--- config.mk ---
export PLATFORM = ihp-sg13g2
export DESIGN_NAME = act_bus_serializer_flat
export DESIGN_NICKNAME = d
export VERILOG_FILES = /design/src/rtl/act_bus_serializer_if.sv /design/src/rtl/act_bus_serializer.sv /design/src/flat_wrapper.sv
export SDC_FILE = /design/constraint.sdc
export NUM_CORES = 1
export LEC_CHECK = 0
export ABC_AREA = 0
export BUFFER_PORTS_ARGS = -buffer_cell sg13g2_buf_2
export CORE_MARGIN = 20
export CORE_UTILIZATION = 51
export CTS_BUF_LIST = sg13g2_buf_8
export DETAILED_ROUTE_END_ITERATION = 8
export PLACE_DENSITY = 0.9
export REMOVE_ABC_BUFFERS = 1
export SETUP_SLACK_MARGIN = 0.3
export SYNTH_ARGS = -nofsm -noshare
export SYNTH_HDL_FRONTEND = slang
export SYNTH_SLANG_ARGS = --single-unit
--- constraint.sdc ---
create_clock -name clk -period 12.55 [get_ports clk]
set_clock_uncertainty 0.15 [all_clocks]
set_input_delay 2.51 -clock clk [delete_from_list [all_inputs] [get_ports clk]]
set_output_delay 2.51 -clock clk [all_outputs]
set_load 0.01 [all_outputs]
--- src/rtl/act_bus_serializer_if.sv ---
// act_bus_serializer_if: wide activation beat in, OUT_LANES-wide chunk stream out
// Signals: in_fixed_data/in_fixed_data_vld/in_ready (wide side), out_data/out_lane_mask/out_chunk_idx/out_vld/out_ready/out_last (chunk side), err_drop (sticky drop flag)
interface act_bus_serializer_if #(
  parameter int BUS_NUM = 64,
  parameter int FIXED_DATA_WIDTH = 8,
  parameter int OUT_LANES = 4
);
  localparam int NUM_CHUNKS = BUS_NUM / OUT_LANES;
  localparam int CW = NUM_CHUNKS > 1 ? $clog2(NUM_CHUNKS) : 1;
  logic [BUS_NUM*FIXED_DATA_WIDTH-1:0] in_fixed_data;
  logic [BUS_NUM-1:0] in_fixed_data_vld;
  logic in_ready;
  logic [OUT_LANES*FIXED_DATA_WIDTH-1:0] out_data;
  logic [OUT_LANES-1:0] out_lane_mask;
  logic [CW-1:0] out_chunk_idx;
  logic out_vld;
  logic out_ready;
  logic out_last;
  logic err_drop;
  modport slave (
    input in_fixed_data, in_fixed_data_vld, out_ready,
    output in_ready, out_data, out_lane_mask, out_chunk_idx, out_vld, out_last, err_drop
  );
  modport master (
    output in_fixed_data, in_fixed_data_vld, out_ready,
    input in_ready, out_data, out_lane_mask, out_chunk_idx, out_vld, out_last, err_drop
  );
endinterface

--- src/rtl/act_bus_serializer.sv ---
// act_bus_serializer: captures one wide activation beat and emits its nonzero OUT_LANES chunks in ascending order
// Ports: clk, rst (async active-high), bus (slave modport of act_bus_serializer_if)
module act_bus_serializer #(
  parameter int BUS_NUM = 64,
  parameter int FIXED_DATA_WIDTH = 8,
  parameter int OUT_LANES = 4
) (
  input logic clk,
  input logic rst,
  act_bus_serializer_if.slave bus
);
  localparam int W = FIXED_DATA_WIDTH;
  localparam int NC = BUS_NUM / OUT_LANES;
  localparam int CW = NC > 1 ? $clog2(NC) : 1;
  localparam int CHW = OUT_LANES * W;
  typedef enum logic {IDLE, SEND} state_t;
  state_t r_state, w_next_state;
  logic [BUS_NUM*W-1:0] r_data, w_in_masked;
  logic [BUS_NUM-1:0] r_vld;
  logic [CW-1:0] r_ptr, w_first, w_next;
  logic [CHW-1:0] w_chunk;
  logic [OUT_LANES-1:0] w_mask;
  logic w_has_next, w_beat, w_send, w_xfer, r_err;
  assign w_beat = |bus.in_fixed_data_vld;
  assign w_send = r_state == SEND;
  assign w_xfer = w_send && bus.out_ready;
  // Invalid lanes are zeroed at capture so the buffer only ever holds presentable data
  always_comb begin
    w_in_masked = '0;
    for (int i = 0; i < BUS_NUM; i++)
      w_in_masked[i*W +: W] = bus.in_fixed_data_vld[i] ? bus.in_fixed_data[i*W +: W] : '0;
  end
  // Descending scans so the last hit is the lowest qualifying chunk
  always_comb begin
    w_first = '0;
    w_next = '0;
    w_has_next = 1'b0;
    w_chunk = '0;
    w_mask = '0;
    for (int c = NC - 1; c >= 0; c--) begin
      if (|bus.in_fixed_data_vld[c*OUT_LANES +: OUT_LANES]) w_first = CW'(c);
      if (CW'(c) > r_ptr && |r_vld[c*OUT_LANES +: OUT_LANES]) begin
        w_next = CW'(c);
        w_has_next = 1'b1;
      end
      if (CW'(c) == r_ptr) begin
        w_chunk = r_data[c*CHW +: CHW];
        w_mask = r_vld[c*OUT_LANES +: OUT_LANES];
      end
    end
  end
  always_ff @(posedge clk or posedge rst) begin
    if (rst) r_state <= IDLE;
    else r_state <= w_next_state;
  end
  always_comb begin
    w_next_state = r_state == IDLE ? (w_beat ? SEND : IDLE) : (w_xfer && !w_has_next ? IDLE : SEND);
  end
  always_ff @(posedge clk or posedge rst) begin
    if (rst) begin
      r_data <= '0;
      r_vld <= '0;
      r_ptr <= '0;
      r_err <= 1'b0;
    end else begin
      if (r_state == IDLE && w_beat) begin
        r_data <= w_in_masked;
        r_vld <= bus.in_fixed_data_vld;
        r_ptr <= w_first;
      end else if (w_xfer && w_has_next) begin
        r_ptr <= w_next;
      end
      if (w_send && w_beat) r_err <= 1'b1;
    end
  end
  assign bus.in_ready = r_state == IDLE && !rst;
  assign bus.out_vld = w_send;
  assign bus.out_data = w_send ? w_chunk : '0;
  assign bus.out_lane_mask = w_send ? w_mask : '0;
  assign bus.out_chunk_idx = r_ptr;
  assign bus.out_last = w_send && !w_has_next;
  assign bus.err_drop = r_err;
endmodule

--- src/flat_wrapper.sv ---
// flat-port wrapper written by rule: the top's interface ports become plain ports
module act_bus_serializer_flat 
#(
  parameter int BUS_NUM = 64,
  parameter int FIXED_DATA_WIDTH = 8,
  parameter int OUT_LANES = 4
)
  (clk, rst, bus_in_fixed_data, bus_in_fixed_data_vld, bus_out_ready, bus_in_ready, bus_out_data, bus_out_lane_mask, bus_out_chunk_idx, bus_out_vld, bus_out_last, bus_err_drop);
  act_bus_serializer_if #(.BUS_NUM(BUS_NUM), .FIXED_DATA_WIDTH(FIXED_DATA_WIDTH), .OUT_LANES(OUT_LANES)) bus_i ();
  input logic clk;
  input logic rst;
  input wire logic [$bits(bus_i.in_fixed_data)-1:0] bus_in_fixed_data;
  input wire logic [$bits(bus_i.in_fixed_data_vld)-1:0] bus_in_fixed_data_vld;
  input wire logic [$bits(bus_i.out_ready)-1:0] bus_out_ready;
  output wire logic [$bits(bus_i.in_ready)-1:0] bus_in_ready;
  output wire logic [$bits(bus_i.out_data)-1:0] bus_out_data;
  output wire logic [$bits(bus_i.out_lane_mask)-1:0] bus_out_lane_mask;
  output wire logic [$bits(bus_i.out_chunk_idx)-1:0] bus_out_chunk_idx;
  output wire logic [$bits(bus_i.out_vld)-1:0] bus_out_vld;
  output wire logic [$bits(bus_i.out_last)-1:0] bus_out_last;
  output wire logic [$bits(bus_i.err_drop)-1:0] bus_err_drop;
  assign bus_i.in_fixed_data = bus_in_fixed_data;
  assign bus_i.in_fixed_data_vld = bus_in_fixed_data_vld;
  assign bus_i.out_ready = bus_out_ready;
  assign bus_in_ready = bus_i.in_ready;
  assign bus_out_data = bus_i.out_data;
  assign bus_out_lane_mask = bus_i.out_lane_mask;
  assign bus_out_chunk_idx = bus_i.out_chunk_idx;
  assign bus_out_vld = bus_i.out_vld;
  assign bus_out_last = bus_i.out_last;
  assign bus_err_drop = bus_i.err_drop;
  act_bus_serializer #(.BUS_NUM(BUS_NUM), .FIXED_DATA_WIDTH(FIXED_DATA_WIDTH), .OUT_LANES(OUT_LANES)) u_core (.clk(clk), .rst(rst), .bus(bus_i));
endmodule
==> impl_metrics.tcl, run 1 <==
set metrics [dict create \
    synth_comb_area_leader "compound AO/OA/AOI/OAI gates" \
    cts.path.max_buffers 3 \
    dieArea_um2 132000 \
    viasPerCell 7.11 \
    yosysTopAreaCell "dfrbpq_1" \
    initial_core_util_pct 51.9 \
    nets 4525 \
    crit_chain "buf_1 -> or2_1 -> nor2_1 -> buf_1 -> buf_1 -> buf_1 -> a22oi_1 -> nand4_1 -> o21ai_1 -> inv_1 -> buf_2" \
    ant_nets 0 \
    whs_ps 141 \
    taps 0 \
    hp-class "register to register" \
    ys_seq_elements 582 \
    arrival_ps 2810 \
    fin_tns_setup_ps 0 \
    synth_xor_area_share_pct 0 \
    dpl_cell_area_um2 57000 \
    period_share_pct 43.6 \
    final_layout_size_suffix_gt1_share_pct 18.7 \
    rsz0062_at_grt "no" \
    avgRoutedWirePerCell_um 42.2 \
    dr.first_iter.drc_count 2599 \
    diodes 0 \
    synth_area_leaders "dfrbpq_1, o21ai_1, nand3_1" \
    fin_util_pct 57.9 \
    p_seq_share_pct 59.4 \
    total_leakage_power_nw 3050 \
    violations "max-fanout violations" \
    final-seq-area_um2 28500 \
    synthCells 3081 \
    clock_tree.root_cell "buf_8" \
    fillers 5267 \
    cts.sinks 582 \
    synth-main-ff-cell "dfrbpq_1" \
    track_usage_pct 16.0 \
    syn_to_final_growth_pct 11.6 \
    synth-compound-area-share_pct 16.2 \
    yosysWarnings 1 \
    syn_area_um2 53100 \
    grt.overflow.total 0 \
    first_global_vias 27000 \
    synthTopCellsByCount "dfrbpq_1, o21ai_1, inv_1" \
    cts_resized 0 \
    finalSetupViolCount 0 \
    core-area_um2 102000 \
    grt_pass1_wl_mm 232 \
    cp.required_ps 9890 \
    tightestPinTransition_ps 689 \
    drt-total-wl_mm 167 \
    synth.area.mux_share_pct 2.19 \
    p_int_w 0.00353 \
    yosysMostFrequentCell "dfrbpq_1" \
    postCtsHoldBufs 0 \
    synth_area_per_cell_um2 17.2 \
    status "finished with violations" \
    fmax_mhz 183 \
    powerDensity_nw_per_um2 77.9 \
    slew_headroom_pct 72.5 \
    drv_fanout 1 \
    crit_path_frequent_cell "buf_1" \
    tritoncts "done" \
    design_area_um2 59300 \
    layout_min_cycle_time_ps 5470 \
    io_buffers 622 \
    drcViolationCount 0 \
    cts_max_level 4 \
    cts_setup_buffers 0 \
    pwr-share-clk_pct 22.8 \
    firstDrtPassIters 5 \
    rows 84 \
    switching_share_pct 23.5 \
    multi_input_area_um2 16700 \
    clk_latency_ps 390 \
    synth_top_area_share_pct 53.7 \
    path_delay_family "buffers and inverters" \
    power_w 0.00462 \
    cp_num_buf_inv 6 \
    drv_cap 0 \
    clkTransAtPathRegs_ps 40 \
    dpl.hpwl_mm 133 \
    ir_drop_mv 1.39 \
    hold_violations 0 \
    pin_count 623 \
    critical_path.startpoint_type "register" \
    critical-path-max-stage-delay_ps 470 \
    worst-setup-path-type "register to output pin" \
    comb_power_share_pct 17.8 \
    crit_fanout 8 \
    ys_types 31 \
    worstSetupEndpointType "output pin" \
    cpMaxStageDelayCell "nor2_1" \
    via_count 28100 \
    synth-simple-area-share_pct 13.0 \
    place.gp.congestion 0.619 \
    die_w_um 363 \
    die_y_um 363 \
    antenna_found_initial 0 \
    cts_inserted_buffers 90 \
    ys_seq_area_share_pct 53.7 \
    grt_max_degree 17 \
    drv_slew 0 \
    power.switching_w 0.00108 \
]
==> final cells by class <==
| type | instances | area share, % |
|---|---|---|
| Clock buffer | 97 | 3.86 |
| Clock inverter | 1 | 0.0122 |
| Multi-Input combinational cell | 1668 | 28.2 |
| Sequential cell | 582 | 48.1 |
| Inverter | 554 | 5.09 |
| Timing Repair Buffer | 1050 | 14.8 |
==> final timing paths <==
path                                                  start  cells after the start  slack (ps)                  end
worst max register to register           u_core.bus.out_vld                     13        9750    u_core.r_data[64]
worst max-delay path            u_core.bus.out_chunk_idx[0]                     11        7080      bus_out_data[3]
worst min-delay path                    u_core.bus.err_drop                      1         140  u_core.bus.err_drop
worst min register to register          u_core.bus.err_drop                      1         140  u_core.bus.err_drop
min in group asynchronous                               rst                      2        2340   u_core.r_data[217]
max in group asynchronous                               rst                      9        8110   u_core.r_data[238]
==> cell families after synthesis <==
logic type,Yosys count
buffers and inverters,831
AO/OA/AOI/OAI,885
flip-flops,582
AND/OR/NAND/NOR,719
multiplexers,64
==> per-layer routing <==
| metal | part of all wire, % | GRT usage [%] | vias up | routed length, µm |
|---|---|---|---|---|
| Metal5 | 0.78 | 0.212 | - | 1300 |
| Metal1 | - | - | 12900 | - |
| Metal4 | 10 | 2.21 | 110 | 16700 |
| Metal2 | 43 | 36.0 | 13100 | 72400 |
| Metal3 | 46 | 26.6 | 2062 | 76300 |
==> power groups by stage <==
stage	registers, W	logic, W	clock network (W)
2_1_floorplan	0.00285	0.000356	0
5_1_grt	0.00275	0.000883	0.00111
3_5_place_dp	0.00276	0.000801	0
6_report	0.00274	0.000823	0.00105
3_3_place_gp	0.00275	0.000790	0
4_1_cts	0.00274	0.000808	0.00104
==> per-stage QoR <==
stage               setup slack, ps  instances
global route                   6860       3952
detailed placement             7170       3854
CTS                            7070       3952
floorplan                     -1760       2804
finish                         7080       3952
global placement               7160       3854
==> layout by cell type, fill, tap and decap left out <==
master      n
or4_1       9
nor4_1     11
nand2b_1   13
buf_2     622
mux2_1     64
nor2b_1     3
nand3b_1    1
nor3_1      5
nand2_1    12
and4_1      1
and3_1      1
a21o_1      8
o21ai_1   560
inv_1     554
or3_1       2
a22oi_1   295
nand2_2     1
buf_1     428
or2_1       7
dfrbpq_1  582
nor2_2      1
nor2_1     32
nor4_2     18
buf_8      97
nand3_1   514
nand4_1    79
a221oi_1    8
inv_2       1
and2_1      9
a21oi_1    14
==> sequential cells by signal, summed over array words and instances (netlist names) <==
register,cells
u_core.bus.err_drop,1
u_core.bus.out_chunk_idx,4
u_core.bus.out_vld,1
u_core.r_data,512
u_core.r_vld,64
No activity file was read; power rests on OpenSTA's default activity.
==> inputs of run 2 (changes only) <==
--- a/config.mk
+++ b/config.mk
@@ -5,7 +5,7 @@
 export SDC_FILE = /design/constraint.sdc
 export NUM_CORES = 1
 export LEC_CHECK = 0
-export ABC_AREA = 0
+export ABC_AREA = 1
 export BUFFER_PORTS_ARGS = -buffer_cell sg13g2_buf_2
 export CORE_MARGIN = 20
 export CORE_UTILIZATION = 51
==> constraint.sdc (replaced) <==
create_clock -name clk -period 4.6 [get_ports clk]
set_clock_uncertainty 0.15 [all_clocks]
set_input_delay 0.92 -clock clk [delete_from_list [all_inputs] [get_ports clk]]
set_output_delay 0.92 -clock clk [all_outputs]
set_load 0.01 [all_outputs]
==> run 2 against run 1 <==
Net effect:
- wire length increased by 1.0%
- critical path depth down 1
- largest cell class unchanged
- sequential cell count is the same
- largest power group unchanged
- the flow still finishes with violations (max-fanout violations)
==> impl_metrics.tcl, run 2 <==
set metrics [dict create \
    postCtsHoldBufs 0 \
    initial_core_util_pct 51.6 \
    cts.path.max_buffers 3 \
    hold_violations 0 \
    syn_area_um2 51400 \
    metal4WireLength_mm 11.2 \
    metal3_length_mm 88.6 \
    first_global_vias 27600 \
    dieArea_um2 128000 \
    drv_cap 0 \
    cp.required_ps 3530 \
    finalSetupViolCount 0 \
    fmax_mhz 258 \
    worst-setup-path-type "register to output pin" \
    yosysMostFrequentCell "nand2_1" \
    metal2_length_mm 64.8 \
    powerDensity_nw_per_um2 191 \
    layout_common_cells "nand2_1, buf_2, inv_1, o21ai_1, dfrbpq_1" \
    synthCells 3288 \
    ant_nets 0 \
    core-area_um2 99500 \
    synth-main-ff-cell "dfrbpq_1" \
    total_leakage_power_nw 2900 \
    critical_path.startpoint_type "register" \
    ir_drop_mv 6.54 \
    synthTopCellsByCount "nand2_1, inv_1, o21ai_1" \
    tightestPinTransition_ps 737 \
    arrival_ps 2810 \
    top_register "u_core.r_data" \
    drcViolationCount 0 \
    final_common_cell "nand2_1" \
    grt.overflow.total 0 \
    io_buffers 622 \
    via_count 27500 \
    hp-class "register to register" \
    diodes 0 \
    antenna_found_initial 0 \
    syn_to_final_growth_pct 14.0 \
    period_share_pct 84.3 \
    avgRoutedWirePerCell_um 40.8 \
    clkTransAtPathRegs_ps 40 \
    top_layer_used "Metal5" \
    cts_inserted_buffers 91 \
    place.gp.congestion 0.654 \
    final_layout_size_suffix_gt1_share_pct 18.5 \
    layout_min_cycle_time_ps 3880 \
    tritoncts "done" \
    synth_top_area_share_pct 55.5 \
    status "finished with violations" \
    ys_seq_elements 582 \
    grt_pass1_wl_mm 232 \
    clk_latency_ps 390 \
    crit_fanout 8 \
    synth_area_per_cell_um2 15.6 \
    fillers 5161 \
    grt_max_degree 17 \
    setup_ws_ps 722 \
    drv_slew 0 \
    ys_types 31 \
    violations "max-fanout violations" \
    firstDrtPassIters 5 \
    ys_seq_area_share_pct 55.5 \
    rows 83 \
    drt-total-wl_mm 168 \
    pin_count 623 \
    taps 0 \
    slew_headroom_pct 70.6 \
    synth_area_leaders "dfrbpq_1, o21ai_1, nand2_1" \
    clock_tree.root_cell "buf_8" \
    largest_reg_flops 512 \
    rsz0062_at_grt "no" \
    dr.first_iter.drc_count 2697 \
    dpl.hpwl_mm 134 \
    die_y_um 357 \
    track_usage_pct 16.6 \
    die_w_um 357 \
    post-place-ws_ps 854 \
    cts_setup_buffers 0 \
    worstSetupEndpointType "output pin" \
    nets 4699 \
    yosysTopAreaCell "dfrbpq_1" \
    yosysWarnings 1 \
    power_w 0.0112 \
    cts.sinks 582 \
    cts_max_level 4 \
    cts_resized 0 \
    drv_fanout 1 \
    viasPerCell 6.65 \
]
## run 2: cell count changes after synthesis, sizes merged, moves of 64 or more
cell | previous run | this run
nor2 | 33 | 112
nand2 | 13 | 726
nand3 | 514 | 83
mux2 | 64 | 0
buf | 277 | 209
a22oi | 295 | 133
## run 2: worst max-delay path, stage by stage, from the launching register on
cell and delay [ps]:
dfrbpq_1 270, nor2_2 170, inv_1 120, nor2_1 580
buf_1 340, buf_1 310, a22oi_1 150, nand4_1 90
nor2b_1 50, a21oi_1 160, buf_2 150
## run 2: final cells by class
class,count,area (µm²),area share [%]
clock inverter,5,39.9,0.0681
sequential,582,28500,48.6
clock buffer,97,2290,3.90
inverter,616,3400,5.80
timing repair buffer,948,8040,13.7
multi-input combinational,1881,16300,27.9
## run 2: power breakdown
group	internal (W)	switching (W)	total, W
Clock	0.00156	0.00132	0.00288
Combinational	0.000459	0.00105	0.00151
Sequential	0.00677	0.0000339	0.00681
Total	0.00879	0.00241	0.0112
## run 2: path summary, 6_finish.rpt
path                       cells after the start                  to  slack [ps]                        start
max in group asynchronous                      7  u_core.r_data[134]        2210                          rst
max reg2reg                                    8   u_core.r_data[13]        1870           u_core.bus.out_vld
max                                           10    bus_out_data[13]         720  u_core.bus.out_chunk_idx[3]
min reg2reg                                    2  u_core.r_data[450]         140           u_core.r_data[450]
min in group asynchronous                      3  u_core.r_data[208]        1080                          rst
min                                            2  u_core.r_data[450]         140           u_core.r_data[450]
## run 2: logic make-up (layout without fill, tap and decap cells)
family | Yosys count | after routing | share of synthesized area (%)
AND/OR/NAND/NOR | 1069 | 1069 | 16.4
buffers and inverters | 825 | 1666 | 12.7
AO/OA/AOI/OAI | 812 | 812 | 15.3
flip-flops | 582 | 582 | 55.5
## run 2: per-stage QoR
stage | hold WS [ps] | area [µm²] | std cells | util [%] | TNS, ps
after floorplan | 116 | 48300 | 3079 | - | -5755330
after global placement | 126 | 56300 | 4027 | 56.6 | 0
after detailed placement | 130 | 56300 | 4027 | 56.6 | 0
after CTS | 140 | 58600 | 4129 | 58.9 | 0
after global routing | 148 | 58600 | 4129 | 58.9 | 0
final | 140 | 58600 | 4129 | 58.9 | 0
## run 2: routing by layer
metal / track usage [%] / up-vias
Metal3: 31.8 / 1620
Metal4: 1.08 / 202
Metal1: - / 12700
Metal5: 1.09 / -
Metal2: 32.4 / 12900
==> inputs of run 3 (changes only) <==
==> constraint.sdc (replaced) <==
create_clock -name clk -period 3.5 [get_ports clk]
set_clock_uncertainty 0.15 [all_clocks]
set_input_delay 0.7 -clock clk [delete_from_list [all_inputs] [get_ports clk]]
set_output_delay 0.7 -clock clk [all_outputs]
set_load 0.01 [all_outputs]
==> run 3 against run 2 <==
Net effect:
- the run still ends with max-fanout violations unresolved
- sequential cell count did not move
- power rose by 32%
- critical path type unchanged
- worst hold slack got worse by 4.6 ps
- register-to-register slack got worse by 910 ps
- critical endpoint is now bus_out_data[16]
==> impl_metrics.tcl, run 3 (synthesized netlist as in run 2, its figures left out) <==
set metrics [dict create \
    dpl_cell_area_um2 56600 \
    grt_pass1_wl_mm 229 \
    dieArea_um2 128000 \
    pin_count 623 \
    io_buffers 622 \
    layout_common_cells "nand2_1, buf_2, o21ai_1, inv_1, dfrbpq_1" \
    drt-total-wl_mm 167 \
    drcViolationCount 0 \
    power_w 0.0147 \
    layout_min_cycle_time_ps 3150 \
    crit_fanout 8 \
    total_leakage_power_nw 2910 \
    grt.overflow.total 0 \
    slew_headroom_pct 80.3 \
    switching_share_pct 21.4 \
    final_layout_size_suffix_gt1_share_pct 20.5 \
    tritoncts "done" \
    crit_chain "inv_2 -> nor2_1 -> inv_2 -> nor2_1 -> buf_2 -> buf_1 -> a22oi_1 -> nand4_1 -> nor2_1 -> a21oi_1 -> buf_2" \
    power.switching_w 0.00316 \
    tightestPinTransition_ps 494 \
    die_w_um 357 \
    powerDensity_nw_per_um2 250 \
    clk_latency_ps 380 \
    syn_to_final_growth_pct 14.8 \
    viasPerCell 6.62 \
    p_seq_share_pct 60.7 \
    cp_num_buf_inv 5 \
    cts_inserted_buffers 90 \
    critical-path-max-stage-delay_ps 330 \
    die_y_um 357 \
    top_usage_layer "Metal2" \
    largest_reg_flops 512 \
    metal3_length_mm 87.4 \
    nets 4728 \
    avgRoutedWirePerCell_um 40.3 \
    hold_violations 0 \
    drv_cap 0 \
    final_common_cell "nand2_1" \
    core-area_um2 99500 \
    antenna_found_initial 0 \
    metal3_usage_pct 31.4 \
    violations "max-fanout violations" \
    taps 0 \
    rows 83 \
    ant_nets 0 \
    track_usage_pct 16.5 \
    cts.sinks 582 \
    status "finished with violations" \
    critical_path.startpoint_type "register" \
    worst-setup-path-type "register to output pin" \
    path_delay_family "buffers and inverters" \
    drv_fanout 1 \
    grt_use_metal4_pct 0.823 \
    use_metal2_pct 32.8 \
    clkTransAtPathRegs_ps 40 \
    p_int_w 0.0116 \
    top_register "u_core.r_data" \
    drv_slew 0 \
    cp.required_ps 2650 \
    diodes 0 \
    via_count 27500 \
    grt_max_degree 17 \
    pwr-share-clk_pct 25.4 \
    cts.path.max_buffers 3 \
    metal2_length_mm 64.7 \
    dpl.hpwl_mm 134 \
    clock_tree.root_cell "buf_8" \
    comb_power_share_pct 13.8 \
    design_area_um2 59000 \
    rsz0062_at_grt "no" \
    postCtsHoldBufs 0 \
    place.gp.congestion 0.649 \
    cts_max_level 4 \
    worstSetupEndpointType "output pin" \
    arrival_ps 2300 \
    fmax_mhz 317 \
    crit_path_frequent_cell "nor2_1" \
    initial_core_util_pct 51.6 \
    ir_drop_mv 9.56 \
    hp-class "register to register" \
    cpMaxStageDelayCell "nor2_1" \
    finalSetupViolCount 0 \
    dr.first_iter.drc_count 2441 \
    period_share_pct 90.1 \
    metal4WireLength_mm 11.7 \
    first_global_vias 27400 \
    firstDrtPassIters 5 \
]
[run 3: cell count changes in the layout (fill, tap and decap cells not counted), moves of 4 or more]
cell      before  now
buf_4          2    8
nor2_2         6   12
dfrbpq_2       0    4
inv_1        611  603
dfrbpq_1     582  578
inv_2          5   11
buf_1        317  275
nor2_1       106  100
buf_2        629  694
[run 3: worst reg2reg max path: cells and delay by family, from the launching register on]
| kind | cells | stage delay (ps) |
|---|---|---|
| AO/OA/AOI/OAI | 1 | 200 |
| AND/OR/NAND/NOR | 2 | 630 |
| buffers and inverters | 6 | 1080 |
| flip-flops | 1 | 330 |
[run 3: metrics by stage]
step	setup slack, ps	utilization (%)	cells	TNS, ps	hold WS, ps
final	346	59.3	4156	0	135
after global routing	270	59.3	4156	0	150
after CTS	208	59.2	4154	0	140
after detailed placement	383	56.9	4055	0	129
after global placement	468	56.9	4054	0	126
after floorplan	-7320	-	3079	-6777890	116
[run 3: cell type report]
cell class | count | area, µm²
clock buffers | 97 | 2290
clock inverters | 2 | 10.9
fillers | 5024 | 40500
inverters | 616 | 3410
multi-input cells | 1881 | 16400
flip-flops and latches | 582 | 28500
repair buffers | 978 | 8430
[run 3: timing repair]
action | 4_1_cts | 5_1_grt
gates cloned | 0 | 0
setup endpoints to repair | 22 | 37
resized for setup | 5 | 34
setup buffers | 0 | 2
pin swaps | 0 | 3
[run 3: power groups by stage]
stage / Sequential [W] / Combinational (W) / Clock, W
2_1_floorplan: 0.00929 / 0.000758 / 0
3_3_place_gp: 0.00903 / 0.00189 / 0
3_5_place_dp: 0.00903 / 0.00191 / 0
4_1_cts: 0.00894 / 0.00192 / 0.00368
5_1_grt: 0.00895 / 0.00212 / 0.00391
6_report: 0.00895 / 0.00204 / 0.00375
[run 3: worst paths after layout]
path,startpoint,end,slack (ps),cells after the start
max in group asynchronous,rst,u_core.r_data[471],1590,6
min,u_core.r_data[473],u_core.r_data[473],140,2
max,u_core.bus.out_chunk_idx[2],bus_out_data[16],350,11
min in group asynchronous,rst,u_core.r_vld[54],770,3
min reg2reg,u_core.r_data[473],u_core.r_data[473],140,2
max reg2reg,u_core.bus.out_vld,u_core.r_data[240],960,9
[run 3: per-layer routing]
layer   up-vias  part of all wire, %
Metal1    12700                    -
Metal2    12800                   39
Metal3     1792                   52
Metal4      197                  7.0
Metal5        -                  2.1
